Note: the PDK is modified. The flow below ran on IHP SG13G2 with a modified .lib file, in which the cells' delays, pin capacitances and power were randomly rescaled. The results are therefore not those of the original IHP SG13G2. The other PDK files (.lef, .gds, wire RC) are unchanged.

File: src/rtl/xm_pkg.sv
// Shared types and constants for the X-Makina memory-access unit.
package xm_pkg;

  // Access sequencer states
  typedef enum logic [1:0] {
    IDLE  = 2'd0,
    BUS   = 2'd1,
    DONE  = 2'd2,
    FAULT = 2'd3
  } mem_state_t;

  // Fault codes reported on faultCode_o
  localparam logic [1:0] FAULT_NONE    = 2'b00;
  localparam logic [1:0] FAULT_ALIGN   = 2'b01;
  localparam logic [1:0] FAULT_TIMEOUT = 2'b10;

endpackage

File: src/rtl/xm_byte_lane.sv
// Byte-lane steering: byte enables, write-data replication and read-data
// extraction with zero/sign extension. Purely combinational.
module xm_byte_lane #(
  parameter int WORD = 16
) (
  input  logic [$clog2(WORD/8)-1:0] lane,
  input  logic                      byte_op,
  input  logic                      sign_ext,
  input  logic [WORD-1:0]           wdata,
  input  logic [WORD-1:0]           bus_rdata,
  output logic [WORD/8-1:0]         be,
  output logic [WORD-1:0]           wdat,
  output logic [WORD-1:0]           rdat
);
  import xm_pkg::*;

  localparam int BYTES = WORD / 8;

  // Widen one byte to a full word, copying bit 7 upward when sign-extending
  function automatic logic [WORD-1:0] extend_byte(input logic [7:0] b, input logic sx);
    logic signed [WORD-1:0] ext_s;
    ext_s = sx ? {{(WORD-8){b[7]}}, b} : {{(WORD-8){1'b0}}, b};
    return ext_s;
  endfunction

  logic [7:0] lane_byte;

  // Lane selection for enables, store replication and load extraction
  always_comb begin
    lane_byte = bus_rdata[8*lane +: 8];
    if (byte_op) begin
      be   = BYTES'(1) << lane;
      wdat = {BYTES{wdata[7:0]}};
      rdat = extend_byte(lane_byte, sign_ext);
    end else begin
      be   = '1;
      wdat = wdata;
      rdat = bus_rdata;
    end
  end

endmodule

File: src/rtl/xm_mem_unit.sv
// Memory-access unit: accepts one load/store, checks alignment, runs a
// req/ack bus cycle with a wait-state timeout and returns extended read data.
module xm_mem_unit #(
  parameter int WORD    = 16,
  parameter int BYTES   = WORD / 8,
  parameter int TIMEOUT = 16
) (
  input  logic                            clk_i,
  input  logic                            arst_i,
  input  logic                            req_i,
  input  logic                            write_i,
  input  logic                            byteOp_i,
  input  logic                            signExt_i,
  input  logic [WORD-1:0]                 addr_i,
  input  logic [WORD-1:0]                 wdata_i,
  output logic                            busy_o,
  output logic                            done_o,
  output logic                            fault_o,
  output logic [1:0]                      faultCode_o,
  output logic [WORD-1:0]                 rdata_o,
  output logic                            busReq_o,
  output logic                            busWe_o,
  output logic [WORD-$clog2(BYTES)-1:0]   busAdr_o,
  output logic [BYTES-1:0]                busBe_o,
  output logic [WORD-1:0]                 busDat_o,
  input  logic [WORD-1:0]                 busDat_i,
  input  logic                            busAck_i
);
  import xm_pkg::*;

  localparam int LW = $clog2(BYTES);
  localparam int CW = $clog2(TIMEOUT);

  mem_state_t      state;
  logic [CW-1:0]   wait_cnt;
  logic            we_q;
  logic            byte_q;
  logic            sext_q;
  logic [WORD-1:0] addr_q;
  logic [WORD-1:0] wdata_q;
  logic [WORD-1:0] rdata_q;
  logic [1:0]      fcode_q;

  logic [BYTES-1:0] lane_be;
  logic [WORD-1:0]  lane_wdat;
  logic [WORD-1:0]  lane_rdat;
  logic             in_bus;

  xm_byte_lane #(.WORD(WORD)) u_lane (
    .lane      (addr_q[LW-1:0]),
    .byte_op   (byte_q),
    .sign_ext  (sext_q),
    .wdata     (wdata_q),
    .bus_rdata (busDat_i),
    .be        (lane_be),
    .wdat      (lane_wdat),
    .rdat      (lane_rdat)
  );

  // Sequencer: accept, alignment check, bus wait/timeout, completion pulses
  always_ff @(posedge clk_i or negedge arst_i) begin
    if (!arst_i) begin
      state    <= IDLE;
      wait_cnt <= '0;
      we_q     <= 1'b0;
      byte_q   <= 1'b0;
      sext_q   <= 1'b0;
      addr_q   <= '0;
      wdata_q  <= '0;
      rdata_q  <= '0;
      fcode_q  <= FAULT_NONE;
    end else begin
      case (state)
        IDLE: begin
          if (req_i) begin
            we_q    <= write_i;
            byte_q  <= byteOp_i;
            sext_q  <= signExt_i;
            addr_q  <= addr_i;
            wdata_q <= wdata_i;
            if (!byteOp_i && (addr_i[LW-1:0] != '0)) begin
              state   <= FAULT;
              fcode_q <= FAULT_ALIGN;
            end else begin
              state    <= BUS;
              wait_cnt <= '0;
              fcode_q  <= FAULT_NONE;
            end
          end
        end
        BUS: begin
          // An ack on the last permitted wait cycle still completes the access
          if (busAck_i) begin
            state <= DONE;
            if (!we_q) rdata_q <= lane_rdat;
          end else if (wait_cnt == CW'(TIMEOUT - 1)) begin
            state   <= FAULT;
            fcode_q <= FAULT_TIMEOUT;
          end else begin
            wait_cnt <= wait_cnt + 1'b1;
          end
        end
        DONE:    state <= IDLE;
        FAULT:   state <= IDLE;
        default: state <= IDLE;
      endcase
    end
  end

  // Status and bus outputs decode straight from state so reset clears them at once
  always_comb begin
    in_bus      = (state == BUS);
    busy_o      = (state != IDLE);
    done_o      = (state == DONE);
    fault_o     = (state == FAULT);
    faultCode_o = fcode_q;
    rdata_o     = rdata_q;
    busReq_o    = in_bus;
    busWe_o     = in_bus & we_q;
    busAdr_o    = in_bus ? addr_q[WORD-1:LW] : '0;
    busBe_o     = in_bus ? lane_be : '0;
    busDat_o    = in_bus ? lane_wdat : '0;
  end

endmodule
File: config.mk
export PLATFORM = ihp-sg13g2
export DESIGN_NAME = xm_mem_unit
export DESIGN_NICKNAME = d
export VERILOG_FILES = /design/src/rtl/xm_pkg.sv /design/src/rtl/xm_byte_lane.sv /design/src/rtl/xm_mem_unit.sv
export SDC_FILE = /design/constraint.sdc
export NUM_CORES = 1
export LEC_CHECK = 0
export BUFFER_PORTS_ARGS = -buffer_cell sg13g2_buf_1
export CAP_MARGIN = 20
export CORE_UTILIZATION = 51
export CTS_CLUSTER_DIAMETER = 80
export DETAILED_ROUTE_END_ITERATION = 7
export LIB_FILES = /design/modified/sg13g2_stdcell_typ_1p20V_25C.lib
export PLACE_DENSITY = 0.82
export SETUP_SLACK_MARGIN = 0.2
export SYNTH_ARGS = -nofsm -noshare
export SYNTH_HDL_FRONTEND = slang
export SYNTH_SLANG_ARGS = --single-unit
File: constraint.sdc
create_clock -name clk_i -period 0.92 [get_ports clk_i]
set_input_delay 0.138 -clock clk_i [delete_from_list [all_inputs] [get_ports clk_i]]
set_output_delay 0.138 -clock clk_i [all_outputs]
set_load 0.005 [all_outputs]
File: ihp-sg13g2_excerpts/config.mk
# From ihp-sg13g2/config.mk (excerpt)
# The design's config.mk overrides what is set with ?=.
export DONT_USE_CELLS += \
sg13g2_lgcp_1 \
sg13g2_sighold \
sg13g2_slgcp_1 \
sg13g2_dfrbp_2
export MIN_ROUTING_LAYER    ?= Metal2
export MAX_ROUTING_LAYER    ?= Metal5
File: ihp-sg13g2_excerpts/tech.lef
# From ihp-sg13g2/lef/sg13g2_tech.lef (excerpt)
LAYER Metal2
  TYPE ROUTING ;
  DIRECTION VERTICAL ;
  PITCH 0.48 ;
  WIDTH 0.20 ;
END Metal2
LAYER Metal3
  TYPE ROUTING ;
  DIRECTION HORIZONTAL ;
  PITCH 0.42 ;
  WIDTH 0.20 ;
END Metal3
LAYER Metal4
  TYPE ROUTING ;
  DIRECTION VERTICAL ;
  PITCH 0.48 ;
  WIDTH 0.20 ;
END Metal4
LAYER Metal5
  TYPE ROUTING ;
  DIRECTION HORIZONTAL ;
  PITCH 0.42 ;
  WIDTH 0.20 ;
END Metal5
# From ihp-sg13g2/lef/sg13g2_stdcell.lef (excerpt)
SITE CoreSite
  CLASS CORE ;
  SIZE 0.48 BY 3.78 ;
END CoreSite
File: ihp-sg13g2_excerpts/setRC.tcl
# From ihp-sg13g2/setRC.tcl (excerpt)
# Resistance in kohm and capacitance in pF, per um of wire. Final timing uses extracted values instead.
set_layer_rc -layer Metal2 -resistance 2.53519E-03 -capacitance 1.69121E-04
set_layer_rc -layer Metal3 -resistance 1.54329E-03 -capacitance 1.82832E-04
set_layer_rc -layer Metal4 -resistance 6.31424E-04 -capacitance 1.66454E-04
set_layer_rc -layer Metal5 -resistance 6.84051E-04 -capacitance 8.57431E-05
set_wire_rc -signal -resistance 2.07259E-03 -capacitance 1.73072E-04
set_wire_rc -clock -resistance 2.48603E-03 -capacitance 1.44812E-04
File: ihp-sg13g2_excerpts/modified/cells.lib
/* Modified .lib (not the original IHP SG13G2 values) */
/* Excerpt of the modified library that the flow read. Cells: for some kinds of gate, the type with
   the most instances after synthesis of run 1. It also covers part of the worst setup path after
   synthesis of run 1. Some of that path's arcs have their delay table, with only the index points
   near the path's slews and loads. Further tables are examples, with their first few index points
   only. Everything else is left out. */
/* /design/modified/sg13g2_stdcell_typ_1p20V_25C.lib (modified) */
library (sg13g2_stdcell_typ_1p20V_25C) {
  delay_model : table_lookup;
  capacitive_load_unit (1,pf);
  leakage_power_unit : "1pW";
  time_unit : "1ns";
  voltage_unit : "1V";
  nom_voltage : 1.2;
  power_lut_template (POWER_7x7ds1) {
    variable_1 : input_transition_time;
    variable_2 : total_output_net_capacitance;
  }
  lu_table_template (TIMING_DELAY_7x7ds1) {
    variable_1 : input_net_transition;
    variable_2 : total_output_net_capacitance;
  }
  power_lut_template (passive_POWER_7x1ds1) {
    variable_1 : input_transition_time;
  }
  cell (sg13g2_a21oi_1) {
    area : 9.072;
    cell_leakage_power : 143.096;
    pin (Y) {
      direction : "output";
      function : "!((A1*A2)+B1)";
      timing () {
        related_pin : "A1";
        timing_sense : negative_unate;
        timing_type : combinational;
        cell_rise (TIMING_DELAY_7x7ds1) {
          index_1 ("0.0186, 0.0966, 0.174");
          index_2 ("0.001, 0.0234");
          values ( \
            "0.0300225, 0.11437", \
            "0.0464946, 0.135144", \
            "0.0555114, 0.152609" \
          );
        }
      }
    }
    pin (A1) {
      direction : "input";
      capacitance : 0.00274267;
    }
    pin (A2) {
      direction : "input";
      capacitance : 0.00277504;
    }
    pin (B1) {
      direction : "input";
      capacitance : 0.00261924;
    }
  }
  cell (sg13g2_and2_1) {
    area : 9.072;
    cell_leakage_power : 122.473;
    pin (X) {
      direction : "output";
      function : "(A*B)";
      timing () {
        related_pin : "B";
        timing_sense : positive_unate;
        timing_type : combinational;
        cell_rise (TIMING_DELAY_7x7ds1) {
          index_1 ("0.0186, 0.0966, 0.174");
          index_2 ("0.001, 0.0234");
          values ( \
            "0.0630693, 0.124339", \
            "0.090586, 0.152558", \
            "0.109345, 0.172384" \
          );
        }
      }
      internal_power () {
        related_pin : "B";
        rise_power (POWER_7x7ds1) {
          index_1 ("0.0186, 0.0966");
          index_2 ("0.001, 0.0234");
          values ( \
            "0.00532401, 0.00559822", \
            "0.00515604, 0.00540151" \
          );
        }
      }
    }
    pin (A) {
      direction : "input";
      capacitance : 0.00261884;
    }
    pin (B) {
      direction : "input";
      capacitance : 0.0026122;
    }
  }
  cell (sg13g2_buf_1) {
    area : 7.2576;
    cell_leakage_power : 155.547;
    pin (X) {
      direction : "output";
      function : "A";
    }
    pin (A) {
      direction : "input";
      capacitance : 0.00181071;
    }
  }
  cell (sg13g2_buf_2) {
    area : 9.072;
    pin (X) {
      direction : "output";
      function : "A";
      timing () {
        related_pin : "A";
        timing_sense : positive_unate;
        timing_type : combinational;
        cell_rise (TIMING_DELAY_7x7ds1) {
          index_1 ("0.0186, 0.0966, 0.174");
          index_2 ("0.001, 0.0468");
          values ( \
            "0.0454153, 0.102224", \
            "0.0757418, 0.133426", \
            "0.0953637, 0.154247" \
          );
        }
      }
    }
    pin (A) {
      direction : "input";
      capacitance : 0.00209541;
    }
  }
  cell (sg13g2_dfrbpq_1) {
    area : 48.9888;
    cell_leakage_power : 387.992;
    pin (Q) {
      direction : "output";
      function : "IQ";
      timing () {
        related_pin : "CLK";
        timing_sense : non_unate;
        timing_type : rising_edge;
        cell_fall (TIMING_DELAY_7x7ds1) {
          index_1 ("0.0186, 0.0966");
          index_2 ("0.001, 0.0234");
          values ( \
            "0.118799, 0.161021", \
            "0.147758, 0.190077" \
          );
        }
      }
    }
    pin (CLK) {
      direction : "input";
      capacitance : 0.00304665;
      internal_power () {
        rise_power (passive_POWER_7x1ds1) {
          index_1 ("0.0186, 0.0966, 0.174");
          values ( \
            "0.00784323, 0.00756895, 0.0075877" \
          );
        }
      }
    }
    pin (D) {
      direction : "input";
      capacitance : 0.00156158;
    }
    pin (RESET_B) {
      direction : "input";
      capacitance : 0.00559533;
    }
    ff (IQ,IQN) {
      clear : "RESET_B'";
      clocked_on : "CLK";
      next_state : "D";
    }
  }
  cell (sg13g2_inv_1) {
    area : 5.4432;
    cell_leakage_power : 48.5125;
    pin (Y) {
      direction : "output";
      function : "!(A)";
      timing () {
        related_pin : "A";
        timing_sense : negative_unate;
        timing_type : combinational;
        cell_rise (TIMING_DELAY_7x7ds1) {
          index_1 ("0.0186, 0.0966");
          index_2 ("0.001, 0.0234");
          values ( \
            "0.0152179, 0.0628237", \
            "0.0294767, 0.0942605" \
          );
        }
      }
    }
    pin (A) {
      direction : "input";
      capacitance : 0.00260938;
    }
  }
  cell (sg13g2_mux2_1) {
    area : 18.144;
    cell_leakage_power : 364.582;
    pin (X) {
      direction : "output";
      function : "(!S*A0)+(S*A1)";
      timing () {
        related_pin : "A0";
        timing_sense : positive_unate;
        timing_type : combinational;
        cell_rise (TIMING_DELAY_7x7ds1) {
          index_1 ("0.0186, 0.0966, 0.174");
          index_2 ("0.001, 0.0234");
          values ( \
            "0.0552114, 0.104564", \
            "0.0800298, 0.129615", \
            "0.0969185, 0.147128" \
          );
        }
      }
      internal_power () {
        related_pin : "S";
        rise_power (POWER_7x7ds1) {
          index_1 ("0.0186, 0.0966");
          index_2 ("0.001, 0.0234, 0.039");
          values ( \
            "0.00544606, 0.00567442, 0.00569092", \
            "0.00539126, 0.00560804, 0.00564308" \
          );
        }
      }
    }
    pin (A0) {
      direction : "input";
      capacitance : 0.00214102;
    }
    pin (A1) {
      direction : "input";
      capacitance : 0.00222115;
    }
    pin (S) {
      direction : "input";
      capacitance : 0.00388874;
    }
  }
  cell (sg13g2_nand2_1) {
    area : 7.2576;
    cell_leakage_power : 92.62;
    pin (Y) {
      direction : "output";
      function : "!(A*B)";
    }
    pin (A) {
      direction : "input";
      capacitance : 0.00242418;
    }
    pin (B) {
      direction : "input";
      capacitance : 0.00250162;
    }
  }
  cell (sg13g2_nand2b_1) {
    area : 9.072;
    pin (Y) {
      direction : "output";
      function : "!(!A_N*B)";
      timing () {
        related_pin : "A_N";
        timing_sense : positive_unate;
        timing_type : combinational;
        cell_fall (TIMING_DELAY_7x7ds1) {
          index_1 ("0.0186, 0.0966");
          index_2 ("0.001, 0.0234, 0.039");
          values ( \
            "0.0332047, 0.0841036, 0.118065", \
            "0.0502748, 0.101488, 0.135532" \
          );
        }
      }
    }
    pin (A_N) {
      direction : "input";
      capacitance : 0.00188343;
    }
    pin (B) {
      direction : "input";
      capacitance : 0.00254131;
    }
  }
  cell (sg13g2_nor4_1) {
    area : 10.8864;
    cell_leakage_power : 113.728;
    pin (Y) {
      direction : "output";
      function : "!(A+B+C+D)";
      timing () {
        related_pin : "A";
        timing_sense : negative_unate;
        timing_type : combinational;
        cell_rise (TIMING_DELAY_7x7ds1) {
          index_1 ("0.0186, 0.0966, 0.174");
          index_2 ("0.001, 0.0234, 0.039");
          values ( \
            "0.0718394, 0.237213, 0.350901", \
            "0.0875198, 0.253377, 0.367353", \
            "0.0979674, 0.265349, 0.37955" \
          );
        }
      }
    }
    pin (A) {
      direction : "input";
      capacitance : 0.0022998;
    }
    pin (B) {
      direction : "input";
      capacitance : 0.00231231;
    }
    pin (C) {
      direction : "input";
      capacitance : 0.00228869;
    }
    pin (D) {
      direction : "input";
      capacitance : 0.00218109;
    }
  }
  cell (sg13g2_o21ai_1) {
    area : 9.072;
    cell_leakage_power : 110.177;
    pin (Y) {
      direction : "output";
      function : "!((A1+A2)*B1)";
      timing () {
        related_pin : "A1";
        timing_sense : negative_unate;
        timing_type : combinational;
        cell_rise (TIMING_DELAY_7x7ds1) {
          index_1 ("0.0186, 0.0966");
          index_2 ("0.001, 0.0234, 0.039");
          values ( \
            "0.0374312, 0.125231, 0.185351", \
            "0.053395, 0.143378, 0.203656" \
          );
        }
      }
    }
    pin (A1) {
      direction : "input";
      capacitance : 0.00340527;
    }
    pin (A2) {
      direction : "input";
      capacitance : 0.00337401;
    }
    pin (B1) {
      direction : "input";
      capacitance : 0.00324173;
    }
  }
  cell (sg13g2_or2_1) {
    area : 9.072;
    cell_leakage_power : 139.023;
    pin (X) {
      direction : "output";
      function : "(A+B)";
      timing () {
        related_pin : "A";
        timing_sense : positive_unate;
        timing_type : combinational;
        cell_rise (TIMING_DELAY_7x7ds1) {
          index_1 ("0.0186, 0.0966, 0.174");
          index_2 ("0.001, 0.0234, 0.039");
          values ( \
            "0.0366384, 0.0795216, 0.107753", \
            "0.0607948, 0.104018, 0.132284", \
            "0.0763731, 0.120162, 0.148401" \
          );
        }
      }
    }
    pin (A) {
      direction : "input";
      capacitance : 0.00195031;
    }
    pin (B) {
      direction : "input";
      capacitance : 0.00181472;
    }
  }
}
(results with the modified .lib)
### Cells and area after synthesis of run 1, for the excerpt's cell types

Instances and area:

| library cell | count | area of all instances (um^2) |
|---|---|---|
| dfrbpq_1 | 59 | 2890.3 |
| mux2_1 | 52 | 943.5 |
| and2_1 | 27 | 244.9 |
| o21ai_1 | 23 | 208.7 |
| nand2_1 | 22 | 159.7 |
| inv_1 | 17 | 92.5 |
| a21oi_1 | 13 | 117.9 |
| nand2b_1 | 12 | 108.9 |
| buf_1 | 7 | 50.8 |
| buf_2 | 4 | 36.3 |
| nor4_1 | 2 | 21.8 |
| or2_1 | 1 | 9.1 |
| types not in the excerpt (12) | 20 | 250.3 |
| total | 259 | 5134.7 |

### Cell delays on the worst setup path before layout of run 1

No wires, ideal clock.

| start of the path | value |
|---|---|
| kind | register -> output |
| launch clock arrival | 0.0000 ns |

Arcs:

| library cell | timing arc | transitions | slew at the input (ns) | fanout | load capacitance (pF) | arc delay (ns) | arrival at the output (ns) |
|---|---|---|---|---|---|---|---|
| dfrbpq_1 | CLK -> Q | rise -> fall | 0.0000 | 8 | 0.0164 | 0.1409 | 0.1409 |
| nand2b_1 | A_N -> Y | fall -> fall | 0.0452 | 1 | 0.0028 | 0.0432 | 0.1841 |
| buf_4 | A -> X | fall -> fall | 0.0190 | 8 | 0.0205 | 0.0617 | 0.2458 |
| inv_1 | A -> Y | fall -> rise | 0.0248 | 2 | 0.0040 | 0.0228 | 0.2686 |
| buf_2 | A -> X | rise -> rise | 0.0189 | 10 | 0.0268 | 0.0775 | 0.3461 |
| buf_2 | A -> X | rise -> rise | 0.0527 | 10 | 0.0267 | 0.0907 | 0.4368 |
| and2_1 | B -> X | rise -> rise | 0.0532 | 1 | 0.0050 | 0.0863 | 0.5231 |

| end of the path | value |
|---|---|
| arrival time | 0.5231 ns |
| data required time | 0.7820 ns |
| slack | 0.2589 ns |

(results with the modified .lib)
==> summary.txt, run 1 <==
Finish
  – Inserted Diodes: 0
  – Share of cells above drive strength 1: 24.0%
  – Multi-input gate area: 2060 µm²
  – Total Nets Final: 481
  – Fin cells: 429
  – Fillers: 427
  – Reg area: 2900 µm²
  – P&R area growth vs syn: 39.4%

Floorplanning
  – Cell row count: 26
  – DIE WIDTH: 135 µm
  – Total core area: 9810 µm²
  – Chip Height: 135 µm
  – Tapcells: 0
  – Die Footprint: 18300 µm²
  – Starting Density: 52.3%
  – IO Pins: 111

Worst setup path
  – Crit. End Element: output port
  – Worst EP required: 0.78 ns
  – Crit Path Category: register to output port
  – CP Launch Type: register
  – Crit-path max cell delay: 0.14 ns
  – Worst Path Arrival: 0.69 ns
  – Crit path cell chain: nand2b_2 -> buf_8 -> buf_8 -> a21oi_2 -> buf_2
  – CP Max Fanout: 4
  – Crit-path slowest cell: dfrbpq_2
  – Crit-path most repeated cell: buf_8
  – Reg2Reg Depth: 7

Timing
  – Final Skew: 0.00247 ns
  – Final hold violations: 0
  – Setup violations, final: 0
  – Relative max-transition margin: 92.9%
  – Final setup TNS: 0 ns
  – Pins over their fanout limit: 1
  – Final Max Tran Viols: 0
  – RSZ-0062 raised after global routing: true
  – Worst slew pin tran: 0.177 ns
  – Post-layout minimum cycle time: 0.832 ns
  – Max Freq: 1.20 GHz
  – Final worst-path cycle share: 90.4%

Pwr
  – Pleak: 265 nW
  – Pint: 6.54 mW
  – Logic pwr share: 37.0%
  – Clock share of power: 19.0%
  – Flop pwr share: 43.9%
  – Sw frac: 29.7%
  – PwrDens: 1300 nW/µm²
  – Peak VDD IR: 13400 µV
  – P_sw: 2.76 mW

CTS
  – # clock sinks: 59
  – H-tree level count: 4
  – Worst skew pair latency: 0.24 ns
  – CTS Hold Bufs: 0
  – Reg clk slew, reported paths: 0.02 ns
  – CTS buffer count: 17
  – Clock Tree Buf Depth: 2
  – Root Buffer: buf_4
  – CTS tree: done

Synth
  – Synth cell count leaders: dfrbpq_1, mux2_1, and2_1, o21ai_1, nand2_1
  – Synth Register Bits: 59
  – Syn nets: 314
  – Avg Cell Area, Syn: 19.8 µm²
  – Yosys top cell area share: 56.3%
  – Area contributors post-synth: dfrbpq_1, mux2_1, and2_1
  – Cells after synthesis: 259
  – Post-synthesis cell area: 5130 µm²
  – Most frequent cell after synthesis: dfrbpq_1
  – Warnings from Yosys: 1
  – Yosys top cell by area: dfrbpq_1
  – Ys flop type: dfrbpq_1
  – Sequential fraction of the synthesis area: 56.3%
  – Synth unique cells: 24

Placement
  – Detailed placer's ending HPWL: 8.93 mm
  – RePlAce Congestion: 0.578
  – Inst Count DP: 391
  – IO buf count: 110

Route
  – Total number of vias: 2438
  – Routed wire length: 11.9 mm
  – Residual DRC: 0
  – First DRT Iteration DRCs: 195
  – DRT Pass-1 Iters: 4
  – Via-per-instance ratio: 5.68
  – Post-DR wirelength/cell: 27.8 µm
  – Post-route antenna net violation count: 0

Global routing
  – Total congestion overflow: 0
  – Initial antenna violation count: 0
  – Overall Global Routing Usage: 8.95%
  – First-pass GRT wire length: 17.4 mm
  – Largest net degree at the start of global routing: 17
  – Vias in the first global route: 2558

Status
  – Failing checks: max-fanout violations
  – Status: finished with violations

Job
  – Max Cap Viol: 0

Worst hold path
  – Hold path depth: 2
  – Hold Crit Class: primary input to register
-- power groups by stage --
stage          registers, mW  logic, mW  clock network (mW)
2_1_floorplan           3.95       1.56                   0
3_3_place_gp            4.06       2.40                   0
3_5_place_dp            4.10       2.49                   0
4_1_cts                 4.09       2.90                1.80
5_1_grt                 4.20       3.81                1.92
6_report                4.09       3.44                1.77
-- through the flow --
stage	total power, mW	util, %	hold WS [ns]	area [µm²]	setup WS (ns)
after floorplan	5.52	-	0.190	5130	0.259
after global placement	6.46	61.8	0.201	6060	0.155
after detailed placement	6.59	61.8	0.208	6060	0.115
after CTS	8.78	69.1	0.0271	6780	0.0913
after global routing	9.93	72.9	0.0125	7160	0.0369
final	9.30	72.9	0.0375	7160	0.0882
-- flip-flops by register name (all words and copies together) (netlist names) --
register	cells
addr_q	16
byte_q	1
faultCode_o	2
rdata_o	16
sext_q	1
state	2
wait_cnt	4
wdata_q	16
we_q	1
-- critical path, delay by kind of cell (launching register included) --
kind / cells / cell delay, ns
AND/OR/NAND/NOR: 1 / 0.08
flip-flops: 1 / 0.14
buffers and inverters: 3 / 0.20
AO/OA/AOI/OAI: 1 / 0.04
-- layout make-up --
class                           instances  share of cell area [%]
Sequential cell                        59                    40.5
Clock buffer                           22                    6.49
Timing Repair Buffer                  163                    22.8
Multi-Input combinational cell        168                    28.7
Inverter                               17                    1.47
-- worst paths after layout --
check | startpoint | end | slack [ns]
setup / recovery | state[1]$_DFFE_PN0P_ | busDat_o[13] | 0.09
hold / removal | wdata_i[9] | wdata_q[9]$_DFFE_PN0P_ | 0.04
setup reg to reg | state[1]$_DFFE_PN0P_ | rdata_o[0]$_DFFE_PN0P_ | 0.11
hold reg to reg | faultCode_o[1]$_DFFE_PN0P_ | faultCode_o[1]$_DFFE_PN0P_ | 0.22
max in group asynchronous | arst_i | rdata_o[1]$_DFFE_PN0P_ | 0.48
min in group asynchronous | arst_i | wait_cnt[3]$_DFFE_PN0P_ | 0.17
-- layer usage --
layer | wire length, µm | part of all wire [%] | track usage, %
Metal3 | 5410 | 45 | 13.8
Metal2 | 6130 | 51 | 22.7
Metal4 | 377 | 3.2 | 0.491
Metal5 | 0 | 0 | 0
-- cell families after synthesis --
logic type             synth area share (%)
muxes                                  18.4
and+or+nand+nor                        12.7
AOI/OAI and AO/OA                      7.84
buffers and inverters                  4.81
DFF                                    56.3
-- repair_timing --
item,in CTS,in global routing
resized for setup,65,39
pin swaps,13,2
endpoints found under the setup margin,63,83
setup buffers,7,9
-- placed cells by master, fill, tap and decap left out, drive strengths merged, types with 4 or more instances in the layout --
cell	instances
a21oi	13
buf	185
and2	27
dfrbpq	59
nand2b	12
mux2	52
nand2	22
inv	17
a21o	4
o21ai	23
No activity file was read; power rests on OpenSTA's default activity.
==> run 2, diff against run 1 <==
--- a/config.mk
+++ b/config.mk
@@ -5,13 +5,14 @@
 export SDC_FILE = /design/constraint.sdc
 export NUM_CORES = 1
 export LEC_CHECK = 0
-export BUFFER_PORTS_ARGS = -buffer_cell sg13g2_buf_1
 export CAP_MARGIN = 20
-export CORE_UTILIZATION = 51
+export CORE_MARGIN = 20
+export CORE_UTILIZATION = 60
 export CTS_CLUSTER_DIAMETER = 80
 export DETAILED_ROUTE_END_ITERATION = 7
+export DONT_BUFFER_PORTS = 1
 export LIB_FILES = /design/modified/sg13g2_stdcell_typ_1p20V_25C.lib
-export PLACE_DENSITY = 0.82
+export PLACE_DENSITY = 0.8
 export SETUP_SLACK_MARGIN = 0.2
 export SYNTH_ARGS = -nofsm -noshare
 export SYNTH_HDL_FRONTEND = slang
(results with the modified .lib)
==> summary.txt, run 2 (synthesized netlist as in run 1, its figures left out) <==
Status
  – Status: finished with violations
  – Failing checks: negative hold slack, max-fanout violations

Finish
  – P&R area growth vs syn: 29.7%
  – Commonest non-fill, non-tap cells in the layout: dfrbpq_1, mux2_1, dlygate4sd3_1, buf_8, o21ai_1
  – Inserted Diodes: 0 (unchanged)
  – Multi-input gate area: 2070 µm² (+0.71%)
  – Most common cell after layout, fill and taps aside: dfrbpq_1
  – Final instance area: 6660 µm² (-6.9%)
  – Total Nets Final: 392 (-19%)
  – Share of cells above drive strength 1: 18.5% (-5.5 points)
  – Reg area: 2900 µm² (unchanged)
  – Fillers: 231 (-46%)

Worst setup path
  – Worst Path Arrival: 0.66 ns (-0.03 ns)
  – Crit-path max cell delay: 0.14 ns (about the same)
  – CP Launch Type: register
  – Worst EP required: 0.78 ns (about the same)
  – Delay-heaviest family, CP: flip-flops
  – Crit Path Category: register to output port
  – Crit path cell chain: nand2b_2 -> buf_8 -> buf_16 -> a21oi_2
  – Crit-path slowest cell: dfrbpq_2
  – CP Max Fanout: 8 (+4)
  – Crit path buffers/inverters: 2 (-1)
  – Crit. End Element: output port

Floorplanning
  – DIE WIDTH: 133 µm (-2.1%)
  – Cell row count: 23 (-12%)
  – Die Footprint: 17600 µm² (-4.1%)
  – Total core area: 8010 µm² (-18%)
  – IO Pins: 111 (unchanged)
  – Tapcells: 0 (unchanged)
  – Starting Density: 64.1% (+12 points)
  – Chip Height: 133 µm (-2.1%)

CTS
  – CTS buffer count: 17 (unchanged)
  – Reg clk slew, reported paths: 0.03 ns (about the same)
  – Root Buffer: buf_4
  – # clock sinks: 59 (unchanged)
  – H-tree level count: 4 (unchanged)
  – CTS tree: done
  – Clock Tree Buf Depth: 2 (unchanged)
  – Worst skew pair latency: 0.24 ns (about the same)

Timing
  – Max Freq: 1.25 GHz (+3.9%)
  – RSZ-0062 raised after global routing: true
  – Final setup TNS: 0 ns (unchanged)
  – Final Max Tran Viols: 0 (unchanged)
  – Worst hold margin: -0.00708 ns (-0.0446 ns)
  – Final Skew: 0.00510 ns (+0.00263 ns)
  – Final hold violations: 11 (+11)
  – Relative max-transition margin: 93.0% (+0.11 points)
  – Final worst-path cycle share: 87.0% (-3.4 points)
  – Worst slew pin tran: 0.175 ns (-0.00285 ns)
  – Pins over their fanout limit: 1 (unchanged)
  – Post-layout minimum cycle time: 0.800 ns (-0.0315 ns)
  – Setup violations, final: 0 (unchanged)

Route
  – DRT Pass-1 Iters: 4 (unchanged)
  – Via-per-instance ratio: 6.98 (+23%)
  – Total number of vias: 2373 (-2.7%)
  – Post-DR wirelength/cell: 38.1 µm (+37%)
  – Post-route antenna net violation count: 0 (unchanged)
  – Routed wire length: 12.9 mm (+8.6%)
  – First DRT Iteration DRCs: 249 (+28%)
  – Residual DRC: 0 (unchanged)

Global routing
  – Metal3 Use GR: 14.2% (+0.42 points)
  – Overall Global Routing Usage: 9.45% (+0.50 points)
  – Global Route Metal2 Usage: 24.9% (+2.2 points)
  – Grt peak-use layer: Metal2
  – Initial antenna violation count: 0 (unchanged)
  – First-pass GRT wire length: 17.7 mm (+1.4%)
  – Total congestion overflow: 0 (unchanged)
  – Vias in the first global route: 2273 (-11%)
  – GR Util Metal4: 0.161% (-0.33 points)
  – Largest net degree at the start of global routing: 57 (+40)

Pwr
  – PnR Total Power: 8.89 mW (-4.4%)
  – PwrDens: 1330 nW/µm² (+2.7%)
  – Pleak: 185 nW (-30%)
  – Peak VDD IR: 15100 µV (+13%)

Worst hold path
  – Hold Crit Class: primary input to async pin

Placement
  – RePlAce Congestion: 0.574 (-0.62%)
  – Detailed placer's ending HPWL: 7.86 mm (-12%)
  – IO buf count: 0 (-100%)
  – Placed inst area: 5130 µm² (-15%)

Job
  – Max Cap Viol: 0 (unchanged)
run 2: path summary, 6_finish.rpt:
kind | start | end | slack, ns | cells after the start
setup / recovery | state[1]$_DFFE_PN0P_ | busDat_o[14] | 0.12 | 4
hold / removal | arst_i | we_q$_DFFE_PN0P_ | -0.007 | 0
setup reg to reg | state[1]$_DFFE_PN0P_ | rdata_o[8]$_DFFE_PN0P_ | 0.14 | 6
hold reg to reg | addr_q[1]$_DFFE_PN0P_ | addr_q[1]$_DFFE_PN0P_ | 0.23 | 1
max in group asynchronous | arst_i | addr_q[7]$_DFFE_PN0P_ | 0.53 | 1
min in group clk_i | busAck_i | state[1]$_DFFE_PN0P_ | 0.01 | 2
run 2: layer usage:
metal / share of wire, % / wire, µm
Metal5: 0.29 / 38
Metal3: 43 / 5510
Metal4: 5.7 / 743
Metal2: 51 / 6650
run 2: area by class of cell:
| cell class | count | area share (%) |
|---|---|---|
| flip-flops and latches | 59 | 43.5 |
| multi-input cells | 168 | 31.1 |
| repair buffers | 74 | 16.9 |
| clock buffers | 22 | 6.97 |
| inverters | 17 | 1.58 |
run 2: timing repair:
item | in CTS | in global routing
hold buffers | 36 | 4
setup buffers | 7 | 6
hold endpoints to repair | 41 | 5
pin swaps | 10 | 1
resized for setup | 41 | 18
endpoints found under the setup margin | 66 | 90
gates cloned | 0 | 0
run 2: worst reg2reg max path, stage delays in order, from the launching register on:
cell and delay [ns]:
dfrbpq_2 0.14, nand2b_2 0.09, buf_1 0.06, buf_1 0.05
nor3_2 0.12, buf_2 0.11, mux2_1 0.11
run 2: where the power goes:
group | switching, mW | internal, mW | total, mW
logic | 1.47 | 1.36 | 2.83
registers | 0.573 | 3.66 | 4.23
clock network | 0.756 | 1.07 | 1.83
run 2: per-stage QoR:
step / utilization, % / cells / setup WS [ns]
finish: 83.1 / 340 / 0.120
CTS: 80.3 / 330 / 0.121
detailed placement: 64.1 / 265 / 0.180
global placement: 64.1 / 265 / 0.210
global route: 83.1 / 340 / 0.0778
floorplan: - / 259 / 0.259
==> run 3, diff against run 2 <==
--- a/config.mk
+++ b/config.mk
@@ -12,8 +12,9 @@
 export DETAILED_ROUTE_END_ITERATION = 7
 export DONT_BUFFER_PORTS = 1
 export LIB_FILES = /design/modified/sg13g2_stdcell_typ_1p20V_25C.lib
-export PLACE_DENSITY = 0.8
+export PLACE_DENSITY = 0.79
 export SETUP_SLACK_MARGIN = 0.2
 export SYNTH_ARGS = -nofsm -noshare
 export SYNTH_HDL_FRONTEND = slang
+export SYNTH_HIERARCHICAL = 1
 export SYNTH_SLANG_ARGS = --single-unit
(results with the modified .lib)
==> summary.txt, run 3 <==
Worst setup path
  – Worst EP required: 0.78 ns (about the same)
  – Crit Path Category: register to output port
  – CP Launch Type: register
  – Worst Path Arrival: 0.66 ns (about the same)
  – Crit. End Element: output port
  – CP Max Fanout: 7 (-1)

Synth
  – Warnings from Yosys: 4 (+3)
  – Ys flop type: dfrbpq_1
  – Synth Register Bits: 59 (unchanged)
  – Syn nets: 310 (-1.3%)
  – Area contributors post-synth: dfrbpq_1, mux2_1, and2_1
  – Yosys top cell area share: 54.8% (-1.5 points)
  – Avg Cell Area, Syn: 20.7 µm² (+4.3%)
  – Synth cell count leaders: mux2_1, dfrbpq_1, and2_1, o21ai_1, inv_1
  – Yosys top cell by area: dfrbpq_1
  – Most frequent cell after synthesis: mux2_1
  – Sequential fraction of the synthesis area: 54.8% (-1.5 points)
  – Post-synthesis cell area: 5270 µm² (+2.7%)
  – Synth unique cells: 24 (unchanged)
  – Cells after synthesis: 255 (-1.5%)

Timing
  – Max Freq: 1.25 GHz (-0.22%)
  – Pins over their fanout limit: 1 (unchanged)
  – Post-layout minimum cycle time: 0.802 ns (+0.00180 ns)
  – Worst hold margin: -0.0143 ns (-0.00721 ns)
  – Final hold violations: 40 (+29)
  – Final Max Tran Viols: 0 (unchanged)
  – RSZ-0062 raised after global routing: true
  – Final setup TNS: 0 ns (unchanged)
  – Final Skew: 0.00525 ns (+0.000152 ns)
  – Setup violations, final: 0 (unchanged)
  – Final worst-path cycle share: 87.2% (+0.20 points)
  – Relative max-transition margin: 94.0% (+0.96 points)
  – Worst slew pin tran: 0.151 ns (-0.0240 ns)

Finish
  – Inserted Diodes: 0 (unchanged)
  – Most common cell after layout, fill and taps aside: mux2_1
  – Share of cells above drive strength 1: 16.0% (-2.5 points)
  – Utilization after layout: 79.5% (-3.7 points)
  – Total Nets Final: 383 (-2.3%)
  – P&R area growth vs syn: 27.3%
  – Commonest non-fill, non-tap cells in the layout: mux2_1, dfrbpq_1, dlygate4sd3_1, and2_1
  – Final instance area: 6710 µm² (+0.79%)

Route
  – WL Metal4: 106 µm (-86%)
  – Post-route antenna net violation count: 0 (unchanged)
  – Via-per-instance ratio: 6.00 (-14%)
  – Total number of vias: 1987 (-16%)
  – Routed wire length: 10.4 mm (-19%)
  – Post-DR wirelength/cell: 31.5 µm (-17%)
  – Wire length on Metal2: 5.73 mm (-14%)
  – DRT Pass-1 Iters: 4 (unchanged)
  – First DRT Iteration DRCs: 98 (-61%)
  – Residual DRC: 0 (unchanged)
  – Metal3 wire length: 4.59 mm (-17%)

Floorplanning
  – Tapcells: 0 (unchanged)
  – IO Pins: 111 (unchanged)
  – Die Footprint: 17900 µm² (+1.9%)
  – Chip Height: 134 µm (+0.93%)
  – Total core area: 8450 µm² (+5.4%)
  – Cell row count: 24 (+4.3%)
  – DIE WIDTH: 134 µm (+0.93%)
  – Starting Density: 62.4% (-1.7 points)

CTS
  – Root Buffer: buf_4
  – CTS tree: done
  – Reg clk slew, reported paths: 0.02 ns (about the same)
  – Worst skew pair latency: 0.23 ns (about the same)
  – Clock Tree Buf Depth: 2 (unchanged)
  – CTS buffer count: 17 (unchanged)
  – H-tree level count: 4 (unchanged)
  – # clock sinks: 59 (unchanged)

Worst hold path
  – Hold Crit Class: primary input to async pin

Status
  – Status: finished with violations
  – Failing checks: negative hold slack, max-fanout violations

Global routing
  – First-pass GRT wire length: 15.1 mm (-15%)
  – Initial antenna violation count: 0 (unchanged)
  – Total congestion overflow: 0 (unchanged)
  – Vias in the first global route: 2133 (-6.2%)
  – Overall Global Routing Usage: 7.90% (-1.6 points)
  – Largest net degree at the start of global routing: 60 (+5.3%)

Placement
  – Detailed placer's ending HPWL: 7.12 mm (-9.5%)
  – IO buf count: 0 (unchanged)
  – RePlAce Congestion: 0.556 (-3.1%)
  – Placed inst area: 5110 µm² (-0.42%)

Pwr
  – Peak VDD IR: 5440 µV (-64%)
  – PwrDens: 1300 nW/µm² (-2.3%)
  – Pleak: 213 nW (+16%)

Job
  – Max Cap Viol: 0 (unchanged)
-- run 3: kinds of logic after synthesis --
kind of cell | after synthesis | synth area share (%)
DFF | 59 | 54.8
AOI/OAI and AO/OA | 32 | 5.57
buffers and inverters | 34 | 7.19
muxes | 60 | 20.6
and+or+nand+nor | 70 | 11.8
-- run 3: cell type report --
class                           instances  area, µm²
Multi-Input combinational cell        162       2020
Sequential cell                        59       2900
Clock buffer                           22        464
Inverter                               13       83.5
Fill cell                             274       1730
Timing Repair Buffer                   75       1250
-- run 3: final timing paths --
path,start,endpoint,slack (ns),cells after the start
worst max-delay path,state[1]$_DFFE_PN0P_,busDat_o[9],0.12,4
worst min-delay path,arst_i,addr_q[5]$_DFFE_PN0P_,-0.01,0
worst max register to register,state[1]$_DFFE_PN0P_,rdata_o[11]$_DFFE_PN0P_,0.17,6
worst min register to register,wait_cnt[1]$_DFFE_PN0P_,wait_cnt[1]$_DFFE_PN0P_,0.21,2
max in group asynchronous,arst_i,wdata_q[3]$_DFFE_PN0P_,0.90,0
min in group clk_i,byteOp_i,faultCode_o[0]$_DFFE_PN0P_,0.03,3
-- run 3: critical path, cell delays in order, from the launching register on --
cell and delay [ns]:
dfrbpq_2 0.14, nand2b_2 0.08, inv_8 0.05, buf_16 0.06, and2_2 0.09
-- run 3: through the flow --
step	power [mW]	setup WS (ns)	std cells
floorplan	5.78	0.315	255
global placement	6.11	0.191	254
detailed placement	6.17	0.144	254
CTS	8.59	0.115	316
global route	9.30	0.0705	331
finish	8.75	0.118	331
-- run 3: timing repair --
item	in CTS	in global routing
pin swaps	11	5
endpoints found under the hold margin	32	7
resized for setup	38	17
setup buffers	8	8
setup endpoints to repair	62	85
hold buffers	32	7
-- run 3: where the power goes --
| group | switching (mW) | internal (mW) | total (mW) |
|---|---|---|---|
| Combinational | 1.25 | 1.56 | 2.82 |
| Sequential | 0.502 | 3.67 | 4.17 |
| Clock | 0.695 | 1.07 | 1.77 |
| Total | 2.45 | 6.30 | 8.75 |
-- run 3: routing by layer --
metal	share of wire (%)	vias to the layer above	global-route usage [%]
Metal2	55	923	20.0
Metal5	0	-	0
Metal3	44	14	12.5
Metal4	1.0	0	0
Metal1	-	1050	-
